The PDK used here is ASAP7 with modified .lib files: the timing, capacitance and power values were changed, while the .lef, .gds and wire RC files are unchanged. All results below are for the modified .lib, and differ from what the original PDK gives.

===== src/rtl/pc_fetch_unit.sv =====
// Instruction-fetch stage: PC register, handshaked instruction fetch, next-PC selection.
// Optional build macro HALT_ON_INVALID_EN: an invalid instruction halts the core instead of retiring as a NOP.
module pc_fetch_unit #(
  parameter logic [31:0] RESET_PC      = 32'h0000_0000,
  parameter int          FETCH_TIMEOUT = 16
) (
  input  logic        clk,
  input  logic        rst_n,
  output logic        imem_req,
  output logic [31:0] imem_addr,
  input  logic        imem_ready,
  input  logic [31:0] imem_rdata,
  input  logic        stall,
  output logic [31:0] instr,
  output logic [5:0]  opcode,
  output logic [5:0]  funct,
  output logic        inst_valid,
  input  logic        branch_eq,
  input  logic        branch_neq,
  input  logic        jump,
  input  logic        jump_reg,
  input  logic        invalid_inst,
  input  logic        alu_zero,
  input  logic [31:0] rs_data,
  output logic [31:0] pc,
  output logic [31:0] pc_plus4,
  output logic        halted,
  output logic        fetch_err
);

  localparam logic [1:0] S_IDLE  = 2'd0;
  localparam logic [1:0] S_FETCH = 2'd1;
  localparam logic [1:0] S_EXEC  = 2'd2;
  localparam logic [1:0] S_HALT  = 2'd3;

  localparam int            CW       = (FETCH_TIMEOUT > 1) ? $clog2(FETCH_TIMEOUT) : 1;
  localparam logic [CW-1:0] CNT_LAST = CW'(FETCH_TIMEOUT - 1);

  logic [1:0]        state;
  logic [CW-1:0]     wait_cnt;
  logic [31:0]       next_pc;
  logic              take_branch;
  logic              halt_on_inv;
  logic signed [31:0] br_off;

  assign imem_req   = (state == S_FETCH);
  assign imem_addr  = pc;
  assign inst_valid = (state == S_EXEC);
  assign halted     = (state == S_HALT);
  assign opcode     = instr[31:26];
  assign funct      = instr[5:0];
  assign pc_plus4   = pc + 32'd4;

  assign br_off      = {{14{instr[15]}}, instr[15:0], 2'b00};
  assign take_branch = (branch_eq & alu_zero) | (branch_neq & ~alu_zero);

`ifdef HALT_ON_INVALID_EN
  assign halt_on_inv = invalid_inst;
`else
  assign halt_on_inv = 1'b0;
`endif

  always_comb begin
    next_pc = pc_plus4;
    if (jump_reg)
      next_pc = {rs_data[31:2], 2'b00};
    else if (jump)
      next_pc = {pc_plus4[31:28], instr[25:0], 2'b00};
    else if (take_branch)
      next_pc = pc_plus4 + $unsigned(br_off);
`ifndef HALT_ON_INVALID_EN
    // Invalid instructions retire as NOPs regardless of decoder flow signals
    if (invalid_inst)
      next_pc = pc_plus4;
`endif
  end

  always_ff @(posedge clk or negedge rst_n) begin
    if (!rst_n) begin
      state     <= S_IDLE;
      pc        <= RESET_PC;
      instr     <= '0;
      wait_cnt  <= '0;
      fetch_err <= 1'b0;
    end else begin
      case (state)
        S_IDLE: state <= S_FETCH;
        S_FETCH: begin
          if (imem_ready) begin
            instr    <= imem_rdata;
            wait_cnt <= '0;
            state    <= S_EXEC;
          end else if (wait_cnt == CNT_LAST) begin
            state     <= S_HALT;
            fetch_err <= 1'b1;
          end else begin
            wait_cnt <= wait_cnt + CW'(1);
          end
        end
        S_EXEC: begin
          if (!stall) begin
            if (halt_on_inv) begin
              state <= S_HALT;
            end else begin
              pc    <= next_pc;
              state <= S_FETCH;
            end
          end
        end
        default: state <= S_HALT;
      endcase
    end
  end

endmodule


===== config.mk =====
export PLATFORM = asap7
export DESIGN_NAME = pc_fetch_unit
export DESIGN_NICKNAME = d
export VERILOG_FILES = /design/src/rtl/pc_fetch_unit.sv
export SDC_FILE = /design/constraint.sdc
export NUM_CORES = 1
export LEC_CHECK = 0
export ABC_AREA = 0
export BC_NLDM_LIB_FILES = /design/modified/asap7sc7p5t_AO_RVT_FF_nldm_211120.lib /design/modified/asap7sc7p5t_INVBUF_RVT_FF_nldm_220122.lib /design/modified/asap7sc7p5t_OA_RVT_FF_nldm_211120.lib /design/modified/asap7sc7p5t_SIMPLE_RVT_FF_nldm_211120.lib /design/modified/asap7sc7p5t_SEQ_RVT_FF_nldm_220123.lib
export CAP_MARGIN = 0
export CORE_MARGIN = 1
export CORE_UTILIZATION = 40
export CORNER = BC
export DETAILED_ROUTE_END_ITERATION = 8
export DONT_BUFFER_PORTS = 1
export GPL_TIMING_DRIVEN = 0
export SLEW_MARGIN = 25
export SYNTH_ARGS = -nofsm -noshare
export SYNTH_HDL_FRONTEND = slang
export SYNTH_SLANG_ARGS = --single-unit

===== constraint.sdc =====
# times in ps, capacitances in fF
create_clock -name clk -period 720 [get_ports clk]
set_input_delay 180 -clock clk [delete_from_list [all_inputs] [get_ports clk]]
set_output_delay 180 -clock clk [all_outputs]
set_load 10 [all_outputs]

===== asap7_excerpts/config.mk =====
# Some lines of asap7/config.mk
# A value set with ?= is a default, which the design's own settings replace.
export DONT_USE_CELLS          = *x1p*_ASAP7* *xp*_ASAP7*
export DONT_USE_CELLS          += SDF* ICG*
export MIN_ROUTING_LAYER       ?= M2
export MIN_CLK_ROUTING_LAYER   ?= M4
export MAX_ROUTING_LAYER       ?= M7

===== asap7_excerpts/tech.lef =====
# Some lines of asap7/lef/asap7_tech_1x_201209.lef
LAYER M2
  TYPE ROUTING ;
  DIRECTION HORIZONTAL ;
  WIDTH 0.018 ;
  PITCH 0.045 0.036 ;
END M2
LAYER M3
  TYPE ROUTING ;
  DIRECTION VERTICAL ;
  PITCH 0.036 ;
  WIDTH 0.018 ;
END M3
LAYER M4
  TYPE ROUTING ;
  DIRECTION HORIZONTAL ;
  PITCH 0.048 ;
  WIDTH 0.024 ;
END M4
LAYER M5
  TYPE ROUTING ;
  DIRECTION VERTICAL ;
  PITCH 0.048 ;
  WIDTH 0.024 ;
END M5
LAYER M6
  TYPE ROUTING ;
  DIRECTION HORIZONTAL ;
  PITCH 0.064 ;
  WIDTH 0.032 ;
END M6
LAYER M7
  TYPE ROUTING ;
  DIRECTION VERTICAL ;
  PITCH 0.064 ;
  WIDTH 0.032 ;
  TYPE ROUTING ;
  DIRECTION VERTICAL ;
END M7
# Some lines of asap7/lef/asap7sc7p5t_28_R_1x_220121a.lef
SITE asap7sc7p5t
  CLASS CORE ;
  SIZE 0.054 BY 0.270 ;
END asap7sc7p5t

===== asap7_excerpts/setRC.tcl =====
# Some lines of asap7/setRC.tcl
# Resistance in kohm and capacitance in fF, per um of wire. Final timing uses extracted values instead.
set_layer_rc -layer M2 -resistance 4.62311E-02 -capacitance 1.84542E-01
set_layer_rc -layer M3 -resistance 3.63251E-02 -capacitance 1.53955E-01
set_layer_rc -layer M4 -resistance 2.03083E-02 -capacitance 1.89434E-01
set_layer_rc -layer M5 -resistance 1.93005E-02 -capacitance 1.71593E-01
set_layer_rc -layer M6 -resistance 1.18619E-02 -capacitance 1.76146E-01
set_layer_rc -layer M7 -resistance 1.25311E-02 -capacitance 1.47030E-01
set_wire_rc -signal -resistance 3.23151E-02 -capacitance 1.73323E-01
set_wire_rc -clock -resistance 5.13971E-02 -capacitance 1.44549E-01

===== asap7_excerpts/modified/cells.lib =====
/* Modified .lib (not the original ASAP7 values) */
/* An excerpt, not the whole library; the values are the modified ones that the flow read. It holds,
   for a selection of cell families, the type with the most instances after synthesis. Some cells of
   the worst setup path after synthesis are included. Delay tables are given for some arcs of that
   path, cut to the rows and columns near its slews and loads. Of an arc's conditions, only those
   that set its delay on the path are kept. Further tables are examples, with their first few index
   points only. Units and nominal conditions, the same in each file, are given once. Everything else
   is left out. */
/* /design/modified/asap7sc7p5t_AO_RVT_FF_nldm_211120.lib (modified) */
library (asap7sc7p5t_AO_RVT_FF_nldm_211120) {
  delay_model : table_lookup;
  capacitive_load_unit (1,ff);
  leakage_power_unit : "1pW";
  time_unit : "1ps";
  voltage_unit : "1V";
  input_threshold_pct_fall : 50;
  input_threshold_pct_rise : 50;
  nom_voltage : 0.77;
  output_threshold_pct_fall : 50;
  output_threshold_pct_rise : 50;
  slew_lower_threshold_pct_fall : 10;
  slew_lower_threshold_pct_rise : 10;
  slew_upper_threshold_pct_fall : 90;
  slew_upper_threshold_pct_rise : 90;
  lu_table_template (delay_template_7x7_x1) {
    variable_1 : input_net_transition;
    variable_2 : total_output_net_capacitance;
  }
  power_lut_template (power_template_7x7_x1) {
    variable_1 : input_transition_time;
    variable_2 : total_output_net_capacitance;
  }
  cell (AO21x1_ASAP7_75t_R) {
    area : 0.08748;
    leakage_power () {
      value : 72.1733;
    }
    pin (Y) {
      direction : output;
      function : "(A1 * A2) + (B)";
      max_capacitance : 46.08;
      internal_power () {
        related_pin : "B";
        when : "(!A1 * !A2)";
        rise_power (power_template_7x7_x1) {
          index_1 ("5, 10, 20");
          index_2 ("0.72, 1.44");
          values ( \
            "0.161932, 0.16955", \
            "0.154157, 0.160425", \
            "0.149604, 0.155286" \
          );
        }
      }
    }
    pin (A1) {
      direction : input;
      capacitance : 0.539407;
      rise_capacitance : 0.539407;
      fall_capacitance : 0.532089;
    }
    pin (A2) {
      direction : input;
      capacitance : 0.551731;
      rise_capacitance : 0.551731;
      fall_capacitance : 0.551581;
    }
    pin (B) {
      direction : input;
      capacitance : 0.551983;
      rise_capacitance : 0.545332;
      fall_capacitance : 0.551983;
    }
  }
  cell (AO22x1_ASAP7_75t_R) {
    area : 0.13122;
    pin (Y) {
      direction : output;
      function : "(A1 * A2) + (B1 * B2)";
      max_capacitance : 46.08;
      timing () {
        related_pin : "B2";
        timing_sense : positive_unate;
        timing_type : combinational;
        when : "(!A1 * A2 * B1)";
        cell_fall (delay_template_7x7_x1) {
          index_1 ("20, 40");
          index_2 ("0.72, 1.44, 2.88");
          values ( \
            "38.8226, 42.993, 50.1487", \
            "47.4844, 51.8258, 59.1601" \
          );
        }
      }
    }
    pin (A1) {
      direction : input;
      capacitance : 0.361155;
      rise_capacitance : 0.361155;
      fall_capacitance : 0.360952;
    }
    pin (A2) {
      direction : input;
      capacitance : 0.392451;
      rise_capacitance : 0.387633;
      fall_capacitance : 0.392451;
    }
    pin (B1) {
      direction : input;
      capacitance : 0.382353;
      rise_capacitance : 0.382353;
      fall_capacitance : 0.377836;
    }
    pin (B2) {
      direction : input;
      capacitance : 0.405532;
      rise_capacitance : 0.405532;
      fall_capacitance : 0.40503;
    }
  }
}
/* /design/modified/asap7sc7p5t_INVBUF_RVT_FF_nldm_220122.lib (modified) */
library (asap7sc7p5t_INVBUF_RVT_FF_nldm_211120) {
  lu_table_template (delay_template_7x7_x1) {
    variable_1 : input_net_transition;
    variable_2 : total_output_net_capacitance;
  }
  power_lut_template (power_template_7x7_x1) {
    variable_1 : input_transition_time;
    variable_2 : total_output_net_capacitance;
  }
  cell (BUFx2_ASAP7_75t_R) {
    area : 0.0729;
    leakage_power () {
      value : 125.249;
    }
    pin (Y) {
      direction : output;
      function : "A";
      max_capacitance : 92.16;
      timing () {
        related_pin : "A";
        timing_sense : positive_unate;
        timing_type : combinational;
        cell_fall (delay_template_7x7_x1) {
          index_1 ("5, 10, 20, 40, 80, 160, 320");
          index_2 ("1.44, 2.88, 5.76, 11.52");
          values ( \
            "19.9587, 23.2522, 28.9373, 39.2809", \
            "22.3992, 25.6952, 31.3366, 41.6771", \
            "27.0563, 30.3653, 36.0108, 46.2883", \
            "34.1405, 37.6423, 43.4803, 53.8929", \
            "44.0058, 47.7812, 53.7799, 64.4808", \
            "57.6706, 61.8477, 68.3906, 79.303", \
            "77.2733, 82.054, 89.3216, 100.894" \
          );
        }
      }
      internal_power () {
        related_pin : "A";
        rise_power (power_template_7x7_x1) {
          index_1 ("5, 10");
          index_2 ("1.44, 2.88");
          values ( \
            "0.238825, 0.249724", \
            "0.231677, 0.241167" \
          );
        }
      }
    }
    pin (A) {
      direction : input;
      capacitance : 0.461634;
      rise_capacitance : 0.461634;
      fall_capacitance : 0.461365;
    }
  }
  cell (INVx1_ASAP7_75t_R) {
    area : 0.04374;
    leakage_power () {
      value : 60.34;
    }
    pin (Y) {
      direction : output;
      function : "!A";
      max_capacitance : 46.08;
      timing () {
        related_pin : "A";
        timing_sense : negative_unate;
        timing_type : combinational;
        cell_rise (delay_template_7x7_x1) {
          index_1 ("5, 10");
          index_2 ("0.72, 1.44");
          values ( \
            "7.87653, 10.8715", \
            "10.118, 13.4218" \
          );
        }
      }
    }
    pin (A) {
      direction : input;
      capacitance : 0.731576;
      rise_capacitance : 0.731535;
      fall_capacitance : 0.731576;
    }
  }
}
/* /design/modified/asap7sc7p5t_OA_RVT_FF_nldm_211120.lib (modified) */
library (asap7sc7p5t_OA_RVT_FF_nldm_211120) {
  lu_table_template (delay_template_7x7_x1) {
    variable_1 : input_net_transition;
    variable_2 : total_output_net_capacitance;
  }
  cell (OA21x2_ASAP7_75t_R) {
    area : 0.10206;
    leakage_power () {
      value : 129.048;
    }
    pin (Y) {
      direction : output;
      function : "(A1 * B) + (A2 * B)";
      max_capacitance : 92.16;
      timing () {
        related_pin : "A1";
        timing_sense : positive_unate;
        timing_type : combinational;
        cell_rise (delay_template_7x7_x1) {
          index_1 ("10, 20");
          index_2 ("1.44, 2.88");
          values ( \
            "21.5682, 24.7605", \
            "25.102, 28.2614" \
          );
        }
      }
    }
    pin (A1) {
      direction : input;
      capacitance : 0.698743;
      rise_capacitance : 0.689436;
      fall_capacitance : 0.698743;
    }
    pin (A2) {
      direction : input;
      capacitance : 0.732794;
      rise_capacitance : 0.732794;
      fall_capacitance : 0.732716;
    }
    pin (B) {
      direction : input;
      capacitance : 0.719043;
      rise_capacitance : 0.719043;
      fall_capacitance : 0.711055;
    }
  }
}
/* /design/modified/asap7sc7p5t_SIMPLE_RVT_FF_nldm_211120.lib (modified) */
library (asap7sc7p5t_SIMPLE_RVT_FF_nldm_250407) {
  lu_table_template (delay_template_7x7) {
    variable_1 : input_net_transition;
    variable_2 : total_output_net_capacitance;
  }
  cell (AND2x2_ASAP7_75t_R) {
    area : 0.08748;
    cell_leakage_power : 87.7339;
    leakage_power () {
      value : 87.7339;
    }
    pin (Y) {
      direction : output;
      function : "(A * B)";
      max_capacitance : 92.16;
    }
    pin (A) {
      direction : input;
      capacitance : 0.565527;
      rise_capacitance : 0.565527;
      fall_capacitance : 0.554236;
    }
    pin (B) {
      direction : input;
      capacitance : 0.577011;
      rise_capacitance : 0.576139;
      fall_capacitance : 0.577011;
    }
  }
  cell (AND4x1_ASAP7_75t_R) {
    area : 0.10206;
    pin (Y) {
      direction : output;
      function : "(A * B * C * D)";
      max_capacitance : 46.08;
      timing () {
        related_pin : "D";
        timing_sense : positive_unate;
        timing_type : combinational;
        cell_rise (delay_template_7x7) {
          index_1 ("20, 40, 80, 160");
          index_2 ("0.72, 1.44");
          values ( \
            "37.7797, 42.4806", \
            "40.1205, 44.9378", \
            "43.6014, 48.5171", \
            "48.7703, 53.9642" \
          );
        }
      }
    }
    pin (A) {
      direction : input;
      capacitance : 0.65759;
      rise_capacitance : 0.656388;
      fall_capacitance : 0.65759;
    }
    pin (B) {
      direction : input;
      capacitance : 0.613859;
      rise_capacitance : 0.613859;
      fall_capacitance : 0.603316;
    }
    pin (C) {
      direction : input;
      capacitance : 0.612111;
      rise_capacitance : 0.612111;
      fall_capacitance : 0.600632;
    }
    pin (D) {
      direction : input;
      capacitance : 0.630056;
      rise_capacitance : 0.630056;
      fall_capacitance : 0.617848;
    }
  }
  cell (FAx1_ASAP7_75t_R) {
    area : 0.20412;
    pin (CON) {
      direction : output;
      function : "(!A * !B) + (!A * !CI) + (!B * !CI)";
      max_capacitance : 46.08;
      timing () {
        related_pin : "CI";
        timing_sense : negative_unate;
        timing_type : combinational;
        when : "(!A * B)";
        cell_rise (delay_template_7x7) {
          index_1 ("80, 160, 320");
          index_2 ("1.44, 2.88, 5.76");
          values ( \
            "72.1046, 93.0394, 127.581", \
            "94.878, 121.934, 166.543", \
            "127.477, 162.38, 220.818" \
          );
        }
      }
    }
    pin (SN) {
      direction : output;
      function : "(A * B * !CI) + (A * !B * CI) + (!A * B * CI) + (!A * !B * !CI)";
      max_capacitance : 46.08;
    }
    pin (A) {
      direction : input;
      capacitance : 2.30891;
      rise_capacitance : 2.30891;
      fall_capacitance : 2.30678;
    }
    pin (B) {
      direction : input;
      capacitance : 2.53344;
      rise_capacitance : 2.52974;
      fall_capacitance : 2.53344;
    }
    pin (CI) {
      direction : input;
      capacitance : 1.86596;
      rise_capacitance : 1.86342;
      fall_capacitance : 1.86596;
    }
  }
  cell (MAJx2_ASAP7_75t_R) {
    area : 0.13122;
    cell_leakage_power : 123.116;
    leakage_power () {
      value : 123.116;
    }
    pin (Y) {
      direction : output;
      function : "(A * B) + (A * C) + (B * C)";
      max_capacitance : 92.16;
    }
    pin (A) {
      direction : input;
      capacitance : 0.745901;
      rise_capacitance : 0.745901;
      fall_capacitance : 0.745555;
    }
    pin (B) {
      direction : input;
      capacitance : 1.41329;
      rise_capacitance : 1.4008;
      fall_capacitance : 1.41329;
    }
    pin (C) {
      direction : input;
      capacitance : 1.21708;
      rise_capacitance : 1.2142;
      fall_capacitance : 1.21708;
    }
  }
  cell (NAND2x1_ASAP7_75t_R) {
    area : 0.08748;
    cell_leakage_power : 62.0694;
    leakage_power () {
      value : 62.0694;
    }
    pin (Y) {
      direction : output;
      function : "(!A) + (!B)";
      max_capacitance : 46.08;
      timing () {
        related_pin : "A";
        timing_sense : negative_unate;
        timing_type : combinational;
        cell_rise (delay_template_7x7) {
          index_1 ("5, 10, 20");
          index_2 ("0.72, 1.44, 2.88");
          values ( \
            "9.84877, 12.3916, 17.3346", \
            "11.9304, 14.4884, 19.465", \
            "15.6138, 18.6574, 23.8303" \
          );
        }
      }
    }
    pin (A) {
      direction : input;
      capacitance : 1.17609;
      rise_capacitance : 1.17609;
      fall_capacitance : 1.13939;
    }
    pin (B) {
      direction : input;
      capacitance : 1.1778;
      rise_capacitance : 1.17604;
      fall_capacitance : 1.1778;
    }
  }
  cell (NOR2x1_ASAP7_75t_R) {
    area : 0.08748;
    cell_leakage_power : 44.9554;
    leakage_power () {
      value : 44.9554;
    }
    pin (Y) {
      direction : output;
      function : "(!A * !B)";
      max_capacitance : 46.08;
      timing () {
        related_pin : "A";
        timing_sense : negative_unate;
        timing_type : combinational;
        cell_rise (delay_template_7x7) {
          index_1 ("5, 10, 20");
          index_2 ("0.72, 1.44");
          values ( \
            "8.85511, 11.3205", \
            "10.4457, 12.9898", \
            "12.4948, 15.5281" \
          );
        }
      }
    }
    pin (A) {
      direction : input;
      capacitance : 1.03497;
      rise_capacitance : 1.00011;
      fall_capacitance : 1.03497;
    }
    pin (B) {
      direction : input;
      capacitance : 1.04898;
      rise_capacitance : 1.04898;
      fall_capacitance : 1.04712;
    }
  }
  cell (OR3x1_ASAP7_75t_R) {
    area : 0.08748;
    cell_leakage_power : 68.4383;
    leakage_power () {
      value : 68.4383;
    }
    pin (Y) {
      direction : output;
      function : "(A) + (B) + (C)";
      max_capacitance : 46.08;
      timing () {
        related_pin : "C";
        timing_sense : positive_unate;
        timing_type : combinational;
        cell_fall (delay_template_7x7) {
          index_1 ("5, 10, 20");
          index_2 ("0.72, 1.44");
          values ( \
            "29.4247, 33.2496", \
            "30.7424, 34.5659", \
            "33.2794, 37.0854" \
          );
        }
      }
    }
    pin (A) {
      direction : input;
      capacitance : 0.732138;
      rise_capacitance : 0.732138;
      fall_capacitance : 0.730763;
    }
    pin (B) {
      direction : input;
      capacitance : 0.686769;
      rise_capacitance : 0.673635;
      fall_capacitance : 0.686769;
    }
    pin (C) {
      direction : input;
      capacitance : 0.72382;
      rise_capacitance : 0.709143;
      fall_capacitance : 0.72382;
    }
  }
  cell (TIEHIx1_ASAP7_75t_R) {
    area : 0.04374;
    cell_leakage_power : 1.60861;
    leakage_power () {
      value : 1.60861;
    }
    pin (H) {
      direction : output;
      function : "1";
    }
  }
  cell (XNOR2x2_ASAP7_75t_R) {
    area : 0.16038;
    cell_leakage_power : 135.841;
    leakage_power () {
      value : 135.841;
    }
    pin (Y) {
      direction : output;
      function : "(A * B) + (!A * !B)";
      max_capacitance : 92.16;
      timing () {
        related_pin : "B";
        timing_sense : negative_unate;
        timing_type : combinational;
        when : "!A";
        cell_fall (delay_template_7x7) {
          index_1 ("5, 10, 20");
          index_2 ("1.44, 2.88");
          values ( \
            "32.9104, 36.3873", \
            "34.5185, 37.9886", \
            "37.0783, 40.5501" \
          );
        }
      }
    }
    pin (A) {
      direction : input;
      capacitance : 1.12553;
      rise_capacitance : 1.11886;
      fall_capacitance : 1.12553;
    }
    pin (B) {
      direction : input;
      capacitance : 1.05491;
      rise_capacitance : 1.05491;
      fall_capacitance : 0.954946;
    }
  }
}
/* /design/modified/asap7sc7p5t_SEQ_RVT_FF_nldm_220123.lib (modified) */
library (asap7sc7p5t_SEQ_RVT_FF_nldm_220123) {
  lu_table_template (delay_template_7x7) {
    variable_1 : input_net_transition;
    variable_2 : total_output_net_capacitance;
  }
  power_lut_template (passive_power_template_7x1) {
    variable_1 : input_transition_time;
  }
  cell (DFFASRHQNx1_ASAP7_75t_R) {
    area : 0.37908;
    leakage_power () {
      value : 350.835;
    }
    pin (QN) {
      direction : output;
      function : "IQN";
      max_capacitance : 46.08;
      timing () {
        related_pin : "CLK";
        timing_sense : non_unate;
        timing_type : rising_edge;
        cell_fall (delay_template_7x7) {
          index_1 ("5, 10");
          index_2 ("11.52, 23.04");
          values ( \
            "97.819, 135.535", \
            "99.9057, 137.59" \
          );
        }
      }
    }
    pin (CLK) {
      direction : input;
      capacitance : 0.422648;
      rise_capacitance : 0.422648;
      fall_capacitance : 0.422485;
      internal_power () {
        when : "(!D * !RESETN * !SETN * !QN)";
        rise_power (passive_power_template_7x1) {
          index_1 ("5, 10, 20");
          values ( \
            "0.398055, 0.392295, 0.386717" \
          );
        }
      }
    }
    pin (D) {
      direction : input;
      capacitance : 0.52368;
      rise_capacitance : 0.52368;
      fall_capacitance : 0.521229;
    }
    pin (RESETN) {
      direction : input;
      capacitance : 0.674444;
      rise_capacitance : 0.674444;
      fall_capacitance : 0.672255;
    }
    pin (SETN) {
      direction : input;
      capacitance : 0.978146;
      rise_capacitance : 0.976172;
      fall_capacitance : 0.978146;
    }
    ff (IQN,IQNN) {
      clear : "!SETN";
      clocked_on : "CLK";
      next_state : "!D";
      preset : "!RESETN";
    }
  }
}

# results with the modified .lib
### Word-level counts from Yosys, hierarchy flattened

Cells that the tools add are included.

| word-level totals | value |
|---|---|
| flip-flop bits (word level) | 71 |
| latch bits | 0 |
| RAM bits | 0 |
| bits in read-only memories | 0 |
| input bits | 74 |
| output and inout port bits | 144 |
| logic and storage cells | 37 |
| memories kept | 0 |

| cells by class | value |
|---|---|
| $add $sub $neg | 3 |
| multipliers | 0 |
| div/mod/pow operators | 0 |
| $lt $le $gt $ge | 0 |
| equality and inequality tests | 7 |
| shift operators | 0 |
| multiplexer cells | 10 |
| bitwise operators | 6 |
| reductions and logical operators | 6 |

Operators by type and width:

| kind | number |
|---|---|
| $mux W32 | 4 |
| $add A32 B3 Y32 const B | 1 |
| $add A32 B32 Y32 | 1 |
| $mux W4 | 2 |
| $reduce_and A2 Y1 | 4 |
| $mux W2 | 3 |
| $pmux W2 S3 | 1 |
| $add A4 B1 Y4 const B | 1 |
| $eq A2 B2 Y1 const B | 2 |
| $eq A4 B4 Y1 const B | 1 |
| $ne A2 B2 Y1 const B | 2 |
| $ne A3 B1 Y1 const B | 1 |
| $not A1 Y1 | 3 |
| $reduce_and A3 Y1 | 1 |
| $and A1 B1 Y1 | 2 |
| $eq A2 B1 Y1 const B | 1 |
| $logic_not A2 Y1 | 1 |
| $or A1 B1 Y1 | 1 |

### Logic depth before layout (Yosys ltp)

| logic depth | value |
|---|---|
| depth in word-level cells | 7 |
| gate-level depth with buffers | 17 |
| mapped depth without buffers | 16 |

### Worst setup path after synthesis

Ideal clock, no wire load.

| path | value |
|---|---|
| kind | flip-flop to flip-flop |
| start point | register pc[2] (netlist: imem_addr[2]) |
| end point | register pc[23] (netlist: imem_addr[23]) |
| library setup time | 7.5 ps |
| arrival | 879.0 ps |
| data required time | 712.5 ps |
| slack | -166.5 ps |
| stages on the path, launching flop included | 18 |
| buffers on the path | 2 |
| clock period less this slack | 886.5 ps |
| cells stage by stage | DFFASRHQNx1 BUFx2 XNOR2x2 FAx1 FAx1 AND3x1 AO31x2 AOI211x1 OA211x2 AO22x1 AO221x1 AOI22x1 AND4x1 OA21x2 XNOR2x2 OR3x1 AO32x1 BUFx2 |

| between the ends | value |
|---|---|
| longest elaborated chain between the ends | 6 |

Ends and longest elaborated chain:

| what | RTL line | RTL |
|---|---|---|
| start: declaration | 25 | `output logic [31:0] pc,` |
| start signal: assignment | 105 | `pc <= next_pc;` |
| $add A32 B3 Y32 (*) | 52 | `assign pc_plus4 = pc + 32'd4;` |
| $add A32 B32 Y32 | 70 | `next_pc = pc_plus4 + $unsigned(br_off);` |
| $mux W32 | 69 | `else if (take_branch)` |
| $mux W32 | 67 | `else if (jump)` |
| $mux W32 | 65 | `if (jump_reg)` |
| $mux W32 (*) | 73 | `if (invalid_inst)` |

Mark *: on every way between the ends. The rest lies on a longest branch, timed or not.
A chain may end at the register's enable or synchronous reset.

### Worst setup path after layout

| path | value |
|---|---|
| start point | register pc[2] (netlist: imem_addr[2]) |
| end point | register pc[19] (netlist: imem_addr[19]) |

| between the ends | value |
|---|---|
| longest elaborated chain between the ends | 6 |

Ends and longest elaborated chain:

| what | RTL line | RTL |
|---|---|---|
| $add A32 B3 Y32 | 52 |  |
| via pc_plus4[4] | 26 | `output logic [31:0] pc_plus4,` |
| $add A32 B32 Y32 | 70 |  |
| $mux W32 | 69 |  |
| $mux W32 | 67 |  |
| $mux W32 | 65 |  |
| $mux W32 | 73 |  |

The timed path passes the listed nets, and every way through them passes these cells.

### Cells and area after synthesis, for the excerpt's cell types

Cells by type:

| library cell | number | area (µm²) |
|---|---|---|
| BUFx2 | 106 | 7.727 |
| INVx1 | 105 | 4.593 |
| AO21x1 | 102 | 8.923 |
| DFFASRHQNx1 | 69 | 26.157 |
| OR3x1 | 59 | 5.161 |
| NOR2x1 | 51 | 4.461 |
| OA21x2 | 47 | 4.797 |
| NAND2x1 | 45 | 3.937 |
| XNOR2x2 | 36 | 5.774 |
| AND2x2 | 36 | 3.149 |
| AND4x1 | 13 | 1.327 |
| AO22x1 | 9 | 1.181 |
| MAJx2 | 4 | 0.525 |
| FAx1 | 2 | 0.408 |
| TIEHIx1 | 1 | 0.044 |
| other types (35) | 295 | 35.561 |
| total | 980 | 113.724 |

### Worst setup path after synthesis, arc by arc

Ideal clock, no wire load.

| start of the path | value |
|---|---|
| kind | flip-flop to flip-flop |
| launch clock arrival | 0.0 ps |

Arc by arc:

| library cell | timing arc | edges | input transition (ps) | load capacitance (fF) | arc delay (ps) | output arrival (ps) |
|---|---|---|---|---|---|---|
| DFFASRHQNx1 | CLK -> QN | rise -> fall | 0.0 | 12.93 | 100.4 | 100.4 |
| BUFx2 | A -> Y | fall -> fall | 99.6 | 9.41 | 64.2 | 164.5 |
| XNOR2x2 | A -> Y | fall -> rise | 41.9 | 3.26 | 40.0 | 204.5 |
| FAx1 | B -> CON | rise -> fall | 19.9 | 3.07 | 52.5 | 257.0 |
| FAx1 | CI -> CON | fall -> rise | 87.1 | 3.73 | 106.0 | 363.0 |
| AND3x1 | B -> Y | rise -> rise | 144.6 | 0.87 | 51.0 | 414.0 |
| AO31x2 | B -> Y | rise -> rise | 20.2 | 0.83 | 36.9 | 450.9 |
| AOI211x1 | B -> Y | rise -> fall | 14.8 | 4.00 | 31.4 | 482.3 |
| OA211x2 | A2 -> Y | fall -> fall | 82.3 | 3.37 | 56.0 | 538.3 |
| AO22x1 | B2 -> Y | fall -> fall | 21.1 | 2.69 | 49.7 | 588.0 |
| AO221x1 | B2 -> Y | fall -> fall | 31.6 | 3.08 | 61.1 | 649.1 |
| AOI22x1 | B1 -> Y | fall -> rise | 36.7 | 3.47 | 42.5 | 691.6 |
| AND4x1 | D -> Y | rise -> rise | 56.4 | 0.69 | 41.3 | 732.9 |
| OA21x2 | A1 -> Y | rise -> rise | 17.6 | 1.05 | 23.4 | 756.3 |
| XNOR2x2 | B -> Y | rise -> fall | 10.0 | 0.72 | 32.8 | 789.1 |
| OR3x1 | C -> Y | fall -> fall | 9.6 | 0.41 | 29.0 | 818.1 |
| AO32x1 | A2 -> Y | fall -> fall | 11.3 | 0.46 | 37.5 | 855.5 |
| BUFx2 | A -> Y | fall -> fall | 16.8 | 0.52 | 23.4 | 879.0 |

| at the end point | value |
|---|---|
| arrival | 879.0 ps |
| data required time | 712.5 ps |
| slack | -166.5 ps |

# results with the modified .lib
==> results.toml <==
[synth]
synth_area_leaders = "DFFASRHQNx1 (23%), AO21x1 (7.8%), BUFx2 (6.8%), XNOR2x2 (5.1%), OR3x1 (4.5%)"
syn_area_um2 = 114
synth_top_flop_cell = "DFFASRHQNx1"
ys_seq_area_share_pct = 23.0
synthArstFlopShare_pct = 100
yosysTopAreaCellShare_pct = 23.0
synth-warning-count = 1
ys_top_cells_by_count = "BUFx2 (106), INVx1 (105), AO21x1 (102)"
syn_inst = 980
synth_area_leader_cell = "DFFASRHQNx1"
synth.most_common_cell = "BUFx2"
synth_area_per_cell_um2 = 0.116
yosysUniqueCellTypes = 50
ys_ff_latch = 69

[flow_run]
maxCapViolCount = 0

[clock_tree]
cts_tree = "done"
clk_pin_slew_ps = 29
cts.sinks = 69
clk_latency_ps = 74
cts_buffers = 9
clk_path_buf_depth = 2
hold_buffers = 0
h-tree-depth = 3
cts_root_buf = "BUFx4"

[pwr]
combPwrFrac_pct = 20.6
p_leak_nw = 104
intPower_w = 0.000201
swShare_pct = 31.3
power_density_nw_per_um2 = 2330
ir_drop_mv = 0.871
p_seq_share_pct = 46.4
pwr-share-clk_pct = 33.0
p_switching_w = 0.0000916

[detailed_routing]
wire_per_inst_um = 2.91
drt-total-wl_um = 3560
via_per_inst = 8.00
postRouteAntennaNets = 0
vias = 9770
dr.pass1.iters = 4
drt_iter0_drc = 226
drcViolationCount = 0

[cells_and_area]
drive_above_1_share_pct = 36.8
fillers = 1581
nNetsFinal = 1169
syn_to_final_growth_pct = 10.3
stdcell_count = 1222
utilization_pct = 44.6
antennaDiodeCount = 0

[sta]
hold_viol_final = 0
timing.final.crit_share_pct = 110
timing.final.max_slew_violations = 0
worst_pin_slew_ps = 157
slew_headroom_pct = 51.0
finalHoldWorstSlack_ps = 51.8
fmax_mhz = 1260
skew_ps = 5.29
rsz0062_at_grt = "yes"
fin_ws_ps = -71.9
setup_viol = 11
min_period_ps = 792

[critical_path]
critPathRequiredTime_ps = 776
critPathMaxFanout = 6
worstSetupStartpoint = "imem_addr[2]"
cp.arrival_ps = 848
r2r_start = "imem_addr[2]"
crit_type = "reg2reg"
crit_path_end_kind = "flop"
r2r_slack_ps = -72
startpoint_type = "flop"

[floorplanning]
die_area_um2 = 356
die_w_um = 18.9
core.rowCount = 62
fp.dieH_um = 18.9
coreArea_um2 = 281
ioPinCount = 218
start_util_pct = 40.5

[global_route]
track_usage_pct = 11.7
grt_pass1_vias = 8509
grt_pass1_wl_um = 5100
overflow = 0
grt_max_degree = 70

[place]
place_inst = 1177
gp_congestion = 0.627
dp_hpwl_um = 2730
port_buffers = 0
place_ws_ps = -168

[status]
status = "complete, but fails checks"
violations = "setup timing"

[min_path]
worstHoldPathType = "reg2reg"
worstHoldStart = "fetch_err"
power by group through the flow:
stage	sequential, W	clock (W)	combinational, W
after global routing	0.000136	0.000102	0.0000620
after floorplan	0.000140	0	0.0000516
after global placement	0.000140	0	0.0000581
after detailed placement	0.000140	0	0.0000583
after CTS	0.000136	0.0000986	0.0000595
final	0.000136	0.0000965	0.0000601
stage by stage:
step	total power, W	TNS [ps]	cell area (um2)
finish	0.000292	-529	125
global route	0.000300	-733	125
CTS	0.000294	-622	124
detailed placement	0.000198	-1478	121
global placement	0.000198	-1477	121
floorplan	0.000192	-769	117
layout make-up:
| type | instances | area [um2] | area share (%) |
|---|---|---|---|
| Tap cell | 124 | 3.62 | 2.88 |
| Timing Repair Buffer | 30 | 2.83 | 2.26 |
| Multi-Input combinational cell | 670 | 72.6 | 57.9 |
| Clock buffer | 10 | 1.04 | 0.825 |
| Sequential cell | 69 | 26.2 | 20.9 |
| Buffer | 126 | 10.1 | 8.08 |
| Tie cell | 75 | 3.28 | 2.62 |
| Clock inverter | 6 | 0.452 | 0.360 |
| Inverter | 112 | 5.32 | 4.24 |
critical path: stages, from the launching register on:
cell         delay [ps]
DFFASRHQNx1         114
BUFx6f               49
BUFx6f               22
OR3x1                35
AND2x4               42
FAx1                 45
BUFx3                42
AND3x1               32
AO31x2               36
AOI211x1             19
OA211x2              37
AO22x2               41
AO221x2              53
AOI22x1              30
BUFx3                33
XNOR2x2              31
AND2x4               24
XNOR2x2              34
AO31x2               29
AOI21x1              16
registers in the layout, indices dropped and copies added (netlist names):
register and count:
instr 32, imem_addr 30, state 2, fetch_err 1
wait_cnt 4
cells in the final DEF, fill, tap and decap left out, drive strengths merged, types with 9 or more instances in the layout:
cell type	Yosys	layout
AND2	36	36
AND3	34	34
AND4	14	14
AO21	104	104
AO22	9	9
AO221	17	17
AO32	10	10
AOI21	29	29
BUF	127	166
DFFASRHQN	69	69
INV	112	118
NAND2	45	45
NOR2	51	51
OA21	47	47
OA211	27	27
OAI21	23	23
OR2	21	21
OR3	67	67
OR4	28	28
TIEHI	1	69
XNOR2	36	36
path summary, 6_finish.rpt:
check | end | depth (start not counted)
worst max-delay path | imem_addr[19] | 19
worst min-delay path | fetch_err | 1
worst max register to register | imem_addr[19] | 19
worst min register to register | fetch_err | 1
max in group asynchronous | imem_addr[19] | 0
min in group asynchronous | instr[28] | 0
kinds of logic after synthesis:
group / after synthesis / synth area share [%]
xor+xnor: 38 / 5.36
simple gates: 320 / 26.3
compound gates: 306 / 31.1
buf+inv: 239 / 13.3
other cells: 2 / 0.0769
flops: 69 / 23.0
fa+ha+maj: 6 / 0.821
timing repair:
action | in CTS | in global routing
resized for setup | 17 | 14
endpoints found under the hold margin | 0 | 0
setup buffers | 22 | 8
setup endpoints to repair | 23 | 21
pin swaps | 20 | 20
layer usage:
layer | vias up | routed length, um | global-route usage [%]
M2 | 5313 | 1280 | 25.8
M5 | 2 | 199 | 4.40
M3 | 737 | 1640 | 22.9
M7 | - | 1 | 0
M4 | 176 | 431 | 4.33
M1 | 3540 | - | -
M6 | 2 | 0 | 0
No activity file was read; power rests on OpenSTA's default activity.
